[src/rtl/pipelined_adder.sv]
// pipelined_adder: WIDTH-bit add/subtract unit whose carry chain is cut into
// STAGES equal segments with one register stage per segment. Each stage
// register carries one vector that holds the finished lower sum segments in
// its low bits and the not-yet-added operand A bits in its high bits, plus the
// effective B operand, the segment carry and the beat valid bit. A single
// global enable (advance) freezes every stage while the sink stalls.

module pipelined_adder #(
  parameter int WIDTH  = 16,
  parameter int STAGES = 4
) (
  input  logic             clk,
  input  logic             rst,
  input  logic             in_valid,
  output logic             in_ready,
  input  logic [WIDTH-1:0] in_a,
  input  logic [WIDTH-1:0] in_b,
  input  logic             in_cin,
  input  logic             in_sub,
  output logic             out_valid,
  input  logic             out_ready,
  output logic [WIDTH-1:0] out_sum,
  output logic             out_cout,
  output logic             out_ovf
);

  localparam int SEG  = WIDTH / STAGES;
  localparam int LAST = STAGES - 1;

  // One carry segment: SEG-bit add with carry-in, result carries out in MSB.
  function automatic logic [SEG:0] seg_add(input logic [SEG-1:0] a,
                                           input logic [SEG-1:0] b,
                                           input logic           c);
    seg_add = {1'b0, a} + {1'b0, b} + {{SEG{1'b0}}, c};
  endfunction

  // Stage registers (index k = output of stage k; LAST drives the outputs).
  logic [STAGES-1:0] vld_r;
  logic [STAGES-1:0] carry_r;
  logic [WIDTH-1:0]  acc_r  [STAGES];
  logic [WIDTH-1:0]  beff_r [STAGES];
  logic              ovf_r;

  // Combinational stage inputs and next values.
  logic              advance_s;
  logic [WIDTH-1:0]  acc_in_s  [STAGES];
  logic [WIDTH-1:0]  beff_in_s [STAGES];
  logic [WIDTH-1:0]  acc_nxt_s [STAGES];
  logic [STAGES-1:0] cin_s;
  logic [STAGES-1:0] vin_s;
  logic [STAGES-1:0] cout_s;
  logic              ovf_nxt_s;
  logic [SEG:0]      seg_s;

  // Whole pipeline moves only when the output slot is free or being drained.
  always_comb begin
    advance_s = ~vld_r[LAST] | out_ready;
  end

  // Route each stage's inputs: stage 0 takes the prepared operands, later
  // stages take the previous stage's registers.
  always_comb begin
    cin_s        = '0;
    vin_s        = '0;
    acc_in_s[0]  = in_a;
    beff_in_s[0] = in_b;
    if (in_sub) begin
      beff_in_s[0] = ~in_b;
      cin_s[0]     = 1'b1;
    end else begin
      beff_in_s[0] = in_b;
      cin_s[0]     = in_cin;
    end
    vin_s[0] = in_valid;
    for (int k = 1; k < STAGES; k++) begin
      acc_in_s[k]  = acc_r[k-1];
      beff_in_s[k] = beff_r[k-1];
      cin_s[k]     = carry_r[k-1];
      vin_s[k]     = vld_r[k-1];
    end
  end

  // Add segment k in stage k and splice its sum into the travelling vector;
  // overflow is carry-into-MSB XOR carry-out, taken from the last segment.
  always_comb begin
    seg_s  = '0;
    cout_s = '0;
    for (int k = 0; k < STAGES; k++) begin
      acc_nxt_s[k] = acc_in_s[k];
      seg_s = seg_add(acc_in_s[k][k*SEG +: SEG], beff_in_s[k][k*SEG +: SEG], cin_s[k]);
      acc_nxt_s[k][k*SEG +: SEG] = seg_s[SEG-1:0];
      cout_s[k] = seg_s[SEG];
    end
    ovf_nxt_s = acc_in_s[LAST][WIDTH-1] ^ beff_in_s[LAST][WIDTH-1]
              ^ acc_nxt_s[LAST][WIDTH-1] ^ cout_s[LAST];
  end

  // Stage registers: clear on reset, advance together, hold on stall.
  always_ff @(posedge clk) begin
    if (rst) begin
      vld_r   <= '0;
      carry_r <= '0;
      ovf_r   <= 1'b0;
      for (int k = 0; k < STAGES; k++) begin
        acc_r[k]  <= '0;
        beff_r[k] <= '0;
      end
    end else if (advance_s) begin
      vld_r   <= vin_s;
      carry_r <= cout_s;
      ovf_r   <= ovf_nxt_s;
      for (int k = 0; k < STAGES; k++) begin
        acc_r[k]  <= acc_nxt_s[k];
        beff_r[k] <= beff_in_s[k];
      end
    end
  end

  assign in_ready  = advance_s & ~rst;
  assign out_valid = vld_r[LAST];
  assign out_sum   = acc_r[LAST];
  assign out_cout  = carry_r[LAST];
  assign out_ovf   = ovf_r;

endmodule
[config.mk]
export PLATFORM = asap7
export DESIGN_NAME = pipelined_adder
export DESIGN_NICKNAME = d
export VERILOG_FILES = /design/src/rtl/pipelined_adder.sv
export SDC_FILE = /design/constraint.sdc
export NUM_CORES = 1
export LEC_CHECK = 0
export BUFFER_PORTS_ARGS = -buffer_cell BUFx2_ASAP7_75t_R
export CAP_MARGIN = 15
export CORE_MARGIN = 1
export CORE_UTILIZATION = 45
export CORNER = TC
export CTS_CLUSTER_DIAMETER = 10
export DETAILED_ROUTE_END_ITERATION = 10
export GPL_ROUTABILITY_DRIVEN = 1
export PLACE_DENSITY = 0.63
export SLEW_MARGIN = 20
export SYNTH_ARGS = -nofsm -noshare
export SYNTH_HDL_FRONTEND = slang
export SYNTH_SLANG_ARGS = --single-unit
[constraint.sdc]
# times in ps, capacitances in fF
create_clock -name clk -period 1030 [get_ports clk]
set_clock_uncertainty 20 [all_clocks]
set_input_delay 206 -clock clk [delete_from_list [all_inputs] [get_ports clk]]
set_output_delay 206 -clock clk [all_outputs]
set_load 2 [all_outputs]
Yosys cells after proc, flatten, opt, wreduce, memory -nomap -nowiden:

Memory sizes are Yosys's and may differ from the RTL's.
Index checks and enable logic that the tools add are counted.

* flip-flop bits (word level): 9
* latch bits: 0
* memory bits (writable): 128
* ROM bits: 0
* bits of input ports: 38
* output and inout bits: 20
* logic and storage cells: 44
* memories kept: 2

* $add $sub $neg: 8
* multiply operators: 0
* div/mod/pow operators: 0
* magnitude comparators: 0
* equal/unequal tests: 0
* shift operators: 0
* mux-type cells: 15
* bitwise logic cells: 16
* reductions and logical operators: 0

Memory list
* acc_r: depth 4, width 16, rd ports 4, clocked after Yosys merged registers in 0, write ports 4, line 40 `logic [WIDTH-1:0] acc_r [STAGES];`
* beff_r: depth 4, width 16, rd ports 3, clocked after Yosys merged registers in 0, write ports 4, line 41 `logic [WIDTH-1:0] beff_r [STAGES];`

Operators with widths (number)
* two-way mux 16 bit: 9
* adder 4 x 4 -> 5 bit: 4
* adder 5 x 1 -> 5 bit: 4
* inverter 16 bit: 1
* bitwise OR 1 bit: 9
* two-way mux 1 bit: 6
* bitwise XOR 1 bit: 3
* inverter 1 bit: 2
* bitwise AND 1 bit: 1

Logic depth before layout (Yosys ltp):

Gate-level depths: netlist (run 1).

* depth in word-level cells: 6
* mapped depth: 9
* depth with buffers taken out: 8

Worst setup path before layout (run 1):

Ideal clock, no wire load.

* path kind: input to output
* from: input port out_ready
* to: output port in_ready
* arrival: 295.3 ps
* required time: 804.0 ps
* setup slack: 508.7 ps
* cell stages on the path: 5
* buffers on the path: 2
* cell sequence: NOR2x1 OR2x2 BUFx6f INVx4 BUFx12f

* cells in the longest elaborated chain, start to end: 2

Ends and longest elaborated chain
* from (decl): line 21 `input logic out_ready,`
* bitwise OR 1 bit: line 57 `advance_s = ~vld_r[LAST] | out_ready;`
* bitwise AND 1 bit: line 119 `assign in_ready = advance_s & ~rst;`
* to (decl): line 15 `output logic in_ready,`

Every way passes these cells.

Worst setup path after layout (run 1):

Same ends and word-level chain as after synthesis.

==> metrics.csv, run 1 <==
stage;metric;value;unit
status;status;finished, final reports clean;
critical_path;ff2ff_path_depth;4;
power_and_ir_drop;leakage;47.23;nW
die;io_pins;58;
critical_path;r2r_end;acc_r[3][2]$_SDFFCE_PN0P_;
clock_network;h-tree-depth;3;
sta;finalHoldViolCount;0;
clock_network;path_clk_slew;29;ps
clock_network;cts-resized-gates;0;
detailed_routing;drtAntennaViolNets;0;
finish;syn_to_final_growth;11.25;%
critical_path;critical_path_class;in -> out;
clock_network;holdBufCountCts;0;
synthesis;synth.top_cell.area_share;51.21;%
critical_path;path_common_cell;BUFx2;
synthesis;ys.warnings.count;1;
finish;drive_gt1_share;34.84;%
sta;slew_viol_final;0;
die;die_area;171.0;um2
sta;max-slew-margin-rel;35.44;%
critical_path;worstPathRequired;804;ps
sta;finalCritPeriodShare;63.16;%
clock_network;root_buffer;BUFx4;
global_route;grt_overflow;0;
detailed_routing;drt_iter0_drc;65;
clock_network;max-clock-path-buffers;2;
critical_path;path_delay_family;buffers and inverters;
sta;setup-violations-final;0;
critical_path;path_cells;BUFx2 > NOR2x1 > OR2x2 > INVx4 > BUFx2;
sta;finalCriticalPeriod;650.6;ps
synthesis;syn_avg_cell_area;0.1710;um2
synthesis;synth_fa_ha_area_share;6.336;%
clock_network;post-cts-setup-buffer-count;0;
critical_path;crit_fanout;28;
global_route;grt_pass1_wl;1301;um
die;initial_core_util;46.42;%
synthesis;synth_most_common_cell;DFFHQNx1;
detailed_routing;drtPass1Iterations;3;
detailed_routing;vias_per_cell;6.298;
sta;rsz0062_at_grt;false;
synthesis;synthesis.area;55.23;um2
detailed_routing;drt-wirelength-per-cell;1.708;um
detailed_routing;wirelength;779;um
detailed_routing;route.vias.total;2872;
detailed_routing;drc;0;
synthesis;synthCells;323;
finish;fin_nets;421;
synthesis;ys_top_cells_by_count;DFFHQNx1, OAI22x1, INVx1;
clock_network;clock_sinks;97;
placement;gp_congestion;0.4976;
run;maxCapViolCount;0;
synthesis;ys_types;21;
synthesis;synth_comb_area_leader;compound AO/OA/AOI/OAI gates;
critical_path;cp-end-kind;output pin;
critical_path;reg2reg_from;vld_r[3]$_SDFFE_PP0P_;
sta;hold_ws;27.21;ps
die;core_area;119.0;um2
placement;dp_hpwl;534.1;um
finish;antenna_cells;0;
critical_path;arrival;425;ps
sta;fmax;1537;MHz
die;row_count;40;
power_and_ir_drop;p_per_area;3604;nW/um2
sta;tightest_slew;206.6;ps
critical_path;crit_path_end;in_ready;
critical_path;cp-start-kind;input port;
finish;fillers;598;
global_route;grt_max_degree;72;
clock_network;cts_buffers;9;
synthesis;synth_largest_area_cell;DFFHQNx1;
placement;io_buffers;57;
synthesis;ys_ff_latch;97;
critical_path;crit_start;out_ready;
synthesis;async_flop_share;0;%
critical_path;r2r_slack;670;ps
synthesis;synth_flop_cell;DFFHQNx1;
synthesis;synth_nets;373;
critical_path;cp_slowest_cell;OR2x2;
die;die_y;13.08;um
synthesis;synthSimpleGateAreaFrac;0.7920;%
critical_path;cp_num_buf_inv;3;
power_and_ir_drop;ir_worst_vdd;1502;uV
min_path;hold_class;reg -> reg;
critical_path;critPathMaxStageDelay;88;ps
die;die_w;13.08;um
clock_network;clock_latency;65;ps
clock_network;cts_tree;done;
synthesis;synth-xor-area-share;7.260;%
global_route;grt_pass1_vias;2920;
synthesis;yosys-top-cells-area;DFFHQNx1, OAI22x1, XNOR2x2, AO22x2, FAx1;
synthesis;synth_compound_area_share;25.37;%
synthesis;yosysSeqAreaShare;51.21;%
global_route;grt_usage;6.024;%
critical_path;cp.depth;5;
sta;fin_tns_setup;0;ps
## cell usage in the layout (no fill, tap or decap)
cell type and n:
AND2x2 1, AO22x1 7, AO22x2 19, BUFx2 57, BUFx24 1, BUFx3 1, BUFx4 9, BUFx4f 3
BUFx6f 1, DFFHQNx1 97, FAx1 12, INVx1 55, INVx2 1, INVx3 3, INVx4 1, MAJx2 8
NOR2x1 2, OAI21x1 1, OAI22x1 70, OR2x2 1, OR3x1 1, XNOR2x2 18, XOR2x2 7
## registers in the layout, summed over array words and instances, names as in the netlist
| signal | flops |
|---|---|
| beff_r | 24 |
| carry_r | 4 |
| out_ovf | 1 |
| vld_r | 4 |
| acc_r | 64 |
## logic make-up after synthesis
family | after synthesis
buffers and inverters | 79
flip-flops | 97
adder cells (fa/ha/maj) | 20
XOR/XNOR | 25
AND/OR/NAND/NOR | 5
AO/OA/AOI/OAI | 97
## report_power, final
| part | internal, W | switching [W] |
|---|---|---|
| Clock | 0.0000319 | 0.0000364 |
| Sequential | 0.000120 | 0.00000621 |
| Combinational | 0.0000138 | 0.0000126 |
| Total | 0.000166 | 0.0000553 |
## worst min path at each step
stage,startpoint,end,slack [ps],depth (start not counted)
2_1_floorplan,carry_r[1]$_SDFFE_PP0P_,carry_r[1]$_SDFFE_PP0P_,31,1
4_1_cts,acc_r[0][14]$_SDFFCE_PN0P_,acc_r[1][14]$_SDFFCE_PN0P_,28,1
3_5_place_dp,acc_r[0][11]$_SDFFCE_PN0P_,acc_r[1][11]$_SDFFCE_PN0P_,32,1
6_report,acc_r[0][11]$_SDFFCE_PN0P_,acc_r[1][11]$_SDFFCE_PN0P_,27,1
3_3_place_gp,carry_r[1]$_SDFFE_PP0P_,carry_r[1]$_SDFFE_PP0P_,32,1
5_1_grt,acc_r[0][11]$_SDFFCE_PN0P_,acc_r[1][11]$_SDFFCE_PN0P_,29,1
## worst reg2reg max path, stage by stage, from the launching register on
cell,delay (ps)
DFFHQNx1,63
NOR2x1,18
OR2x2,88
BUFx3,113
OAI22x1,53
## metal layers
layer / global-route usage [%] / vias up / routed length, um
M3: 10.56 / 111 / 344
M2: 14.10 / 1548 / 344
M6: 0 / 0 / 0
M7: 0 / - / 0
M5: 2.951 / 0 / 42
M1: - / 1167 / -
M4: 2.310 / 46 / 47
## metrics by stage
stage / cells / cell area, um2 / util, % / power (W) / setup slack (ps)
6_report: 456 / 61.44 / 51.64 / 0.0002214 / 379.4
5_1_grt: 456 / 61.44 / 51.64 / 0.0002277 / 366.0
4_1_cts: 456 / 61.44 / 51.64 / 0.0002228 / 375.0
3_5_place_dp: 440 / 59.52 / 50.02 / 0.0001580 / 376.3
3_3_place_gp: 440 / 59.52 / 50.02 / 0.0001578 / 377.0
2_1_floorplan: 323 / 55.23 / - / 0.0001537 / 508.7
## layout make-up
cell class / instances / area, um2 / share of cell area, %
clock buffer: 13 / 1.706 / 2.776
clock inverter: 3 / 0.2187 / 0.3560
inverter: 57 / 2.552 / 4.153
multi-input combinational: 147 / 21.96 / 35.74
sequential: 97 / 28.29 / 46.04
tap: 80 / 2.333 / 3.797
timing repair buffer: 59 / 4.389 / 7.143
Note: power is estimated with default switching activity, not from simulation.
==> run 2: changes to the inputs <==
==> constraint.sdc (replaced) <==
# times in ps, capacitances in fF
create_clock -name clk -period 660 [get_ports clk]
set_clock_uncertainty 20 [all_clocks]
set_input_delay 132 -clock clk [delete_from_list [all_inputs] [get_ports clk]]
set_output_delay 132 -clock clk [all_outputs]
set_load 2 [all_outputs]
==> run 2 against run 1 <==
Die area stayed put. Routed wire length grew 1.3%. Largest power group unchanged. Critical path type unchanged. Non-clock buffer count is the same. Sequential power up 56%. Final cell count decreased by 0.22%.
==> metrics.csv, run 2 (same netlist as run 1, synthesis figures left out) <==
stage;metric;value;unit
clock_network;post-cts-setup-buffer-count;0;
clock_network;cts_buffers;9;
detailed_routing;wirelength;789;um
critical_path;cp_num_buf_inv;3;
global_route;grt_overflow;0;
sta;finalCritPeriodShare;75.72;%
critical_path;crit_fanout;27;
finish;largest_reg_flops;64;
power_and_ir_drop;leakage;47.37;nW
min_path;whs_path_depth;1;
die;core_area;119.0;um2
placement;place_area;59.52;um2
clock_network;cts-resized-gates;0;
critical_path;path_cells;BUFx2 > NOR2x1 > OR2x2 > INVx4 > BUFx2;
min_path;hold_class;reg -> reg;
power_and_ir_drop;p_switching;0.00008414;W
power_and_ir_drop;seqPwrFrac;56.6;%
placement;io_buffers;57;
clock_network;clock_latency;65;ps
placement;dpl.cell_count;440;
finish;final_common_cell;DFFHQNx1;
die;die_area;171.0;um2
global_route;grt_max_degree;72;
critical_path;arrival;348;ps
placement;dp_hpwl;528;um
clock_network;max-clock-path-buffers;2;
power_and_ir_drop;p_int;0.0002653;W
run;maxCapViolCount;0;
die;io_pins;58;
finish;design_area;61.50;um2
finish;antenna_cells;0;
die;die_y;13.08;um
finish;final_cell_mix;DFFHQNx1, OAI22x1, BUFx2, INVx1, AO22x2;
power_and_ir_drop;pwr-share-clk;31.6;%
critical_path;critPathMaxStageDelay;73;ps
placement;gp_congestion;0.5079;
power_and_ir_drop;combPwrFrac;11.8;%
finish;multi_input_area;21.96;um2
clock_network;path_clk_slew;26;ps
critical_path;r2r_end;acc_r[0][2]$_SDFFCE_PN0P_;
die;row_count;40;
sta;finalCriticalPeriod;499.8;ps
critical_path;worstPathRequired;508;ps
sta;tightest_slew;244.4;ps
finish;syn_to_final_growth;11.35;%
critical_path;cp-end-kind;output pin;
global_route;grt_pass1_wl;1316;um
detailed_routing;route.vias.total;2913;
clock_network;clock_sinks;97;
critical_path;path_delay_family;buffers and inverters;
finish;layout.cells.non_filler;455;
detailed_routing;drtPass1Iterations;2;
power_and_ir_drop;p_total;0.0003495;W
sta;fin_tns_setup;0;ps
finish;drive_gt1_share;34.67;%
detailed_routing;drt_iter0_drc;76;
finish;largest_register;acc_r;
detailed_routing;vias_per_cell;6.402;
clock_network;root_buffer;BUFx4;
global_route;grt_usage;6.102;%
sta;rsz0062_at_grt;false;
die;die_w;13.08;um
critical_path;path_common_cell;BUFx2;
finish;regArea;28.29;um2
detailed_routing;drc;0;
finish;fillers;597;
finish;top_regs;acc_r (64), beff_r (24);
clock_network;cts_tree;done;
critical_path;cp_slowest_cell;OR2x2;
critical_path;reg2reg_from;vld_r[3]$_SDFFE_PP0P_;
power_and_ir_drop;p_per_area;5683;nW/um2
power_and_ir_drop;ir_worst_vdd;2519;uV
power_and_ir_drop;netSwitchingFraction;24.08;%
sta;setup-violations-final;0;
sta;finalHoldViolCount;0;
detailed_routing;drtAntennaViolNets;0;
min_path;min_to;acc_r[1][14]$_SDFFCE_PN0P_;
sta;max-slew-margin-rel;23.64;%
detailed_routing;drt-wirelength-per-cell;1.734;um
critical_path;cp-start-kind;input port;
critical_path;critical_path_class;in -> out;
finish;fin_nets;421;
critical_path;r2r_slack;298;ps
clock_network;holdBufCountCts;0;
status;status;finished, final reports clean;
min_path;min_from;acc_r[0][14]$_SDFFCE_PN0P_;
sta;slew_viol_final;0;
die;initial_core_util;46.42;%
clock_network;h-tree-depth;3;
critical_path;ff2ff_path_depth;4;
global_route;grt_pass1_vias;2868;
sta;fmax;2001;MHz
[run 2: cell types whose count changed in the layout (fill, tap and decap cells not counted)]
cell and change:
BUFx10 +1, BUFx2 +1, INVx3 -3
[run 2: power groups by stage]
stage	Sequential (W)	Combinational (W)	Clock (W)
after floorplan	0.000204	0.0000358	0
after global placement	0.000205	0.0000415	0
after detailed placement	0.000205	0.0000417	0
after CTS	0.000198	0.0000418	0.000112
after global routing	0.000198	0.0000437	0.000117
final	0.000198	0.0000414	0.000110
[run 2: worst max path at each step]
stage | from | end | depth (start not counted)
5_1_grt | out_ready | in_ready | 5
3_3_place_gp | out_ready | in_ready | 5
4_1_cts | out_ready | in_ready | 5
6_report | out_ready | in_ready | 5
3_5_place_dp | out_ready | in_ready | 5
2_1_floorplan | in_sub | acc_r[0][3]$_SDFFCE_PN0P_ | 9
[run 2: stage by stage]
step	util (%)	hold WS, ps	worst slack [ps]
6_report	51.69	29.94	160.2
5_1_grt	51.69	30.88	148.5
4_1_cts	51.69	29.62	164.9
3_5_place_dp	50.02	32.27	164.5
3_3_place_gp	50.02	32.39	165.0
2_1_floorplan	-	30.69	223.8
[run 2: cell type report]
class | count | area share [%]
Sequential cell | 97 | 45.99
Multi-Input combinational cell | 147 | 35.70
Timing Repair Buffer | 59 | 7.136
Inverter | 57 | 4.149
Tap cell | 80 | 3.793
Clock buffer | 15 | 3.224
[run 2: per-layer routing]
layer | global-route usage, % | wire length [um]
M5 | 3.565 | 50
M3 | 9.791 | 325
M4 | 2.095 | 50
M2 | 15.08 | 363
M7 | 0 | 0
M6 | 0 | 0
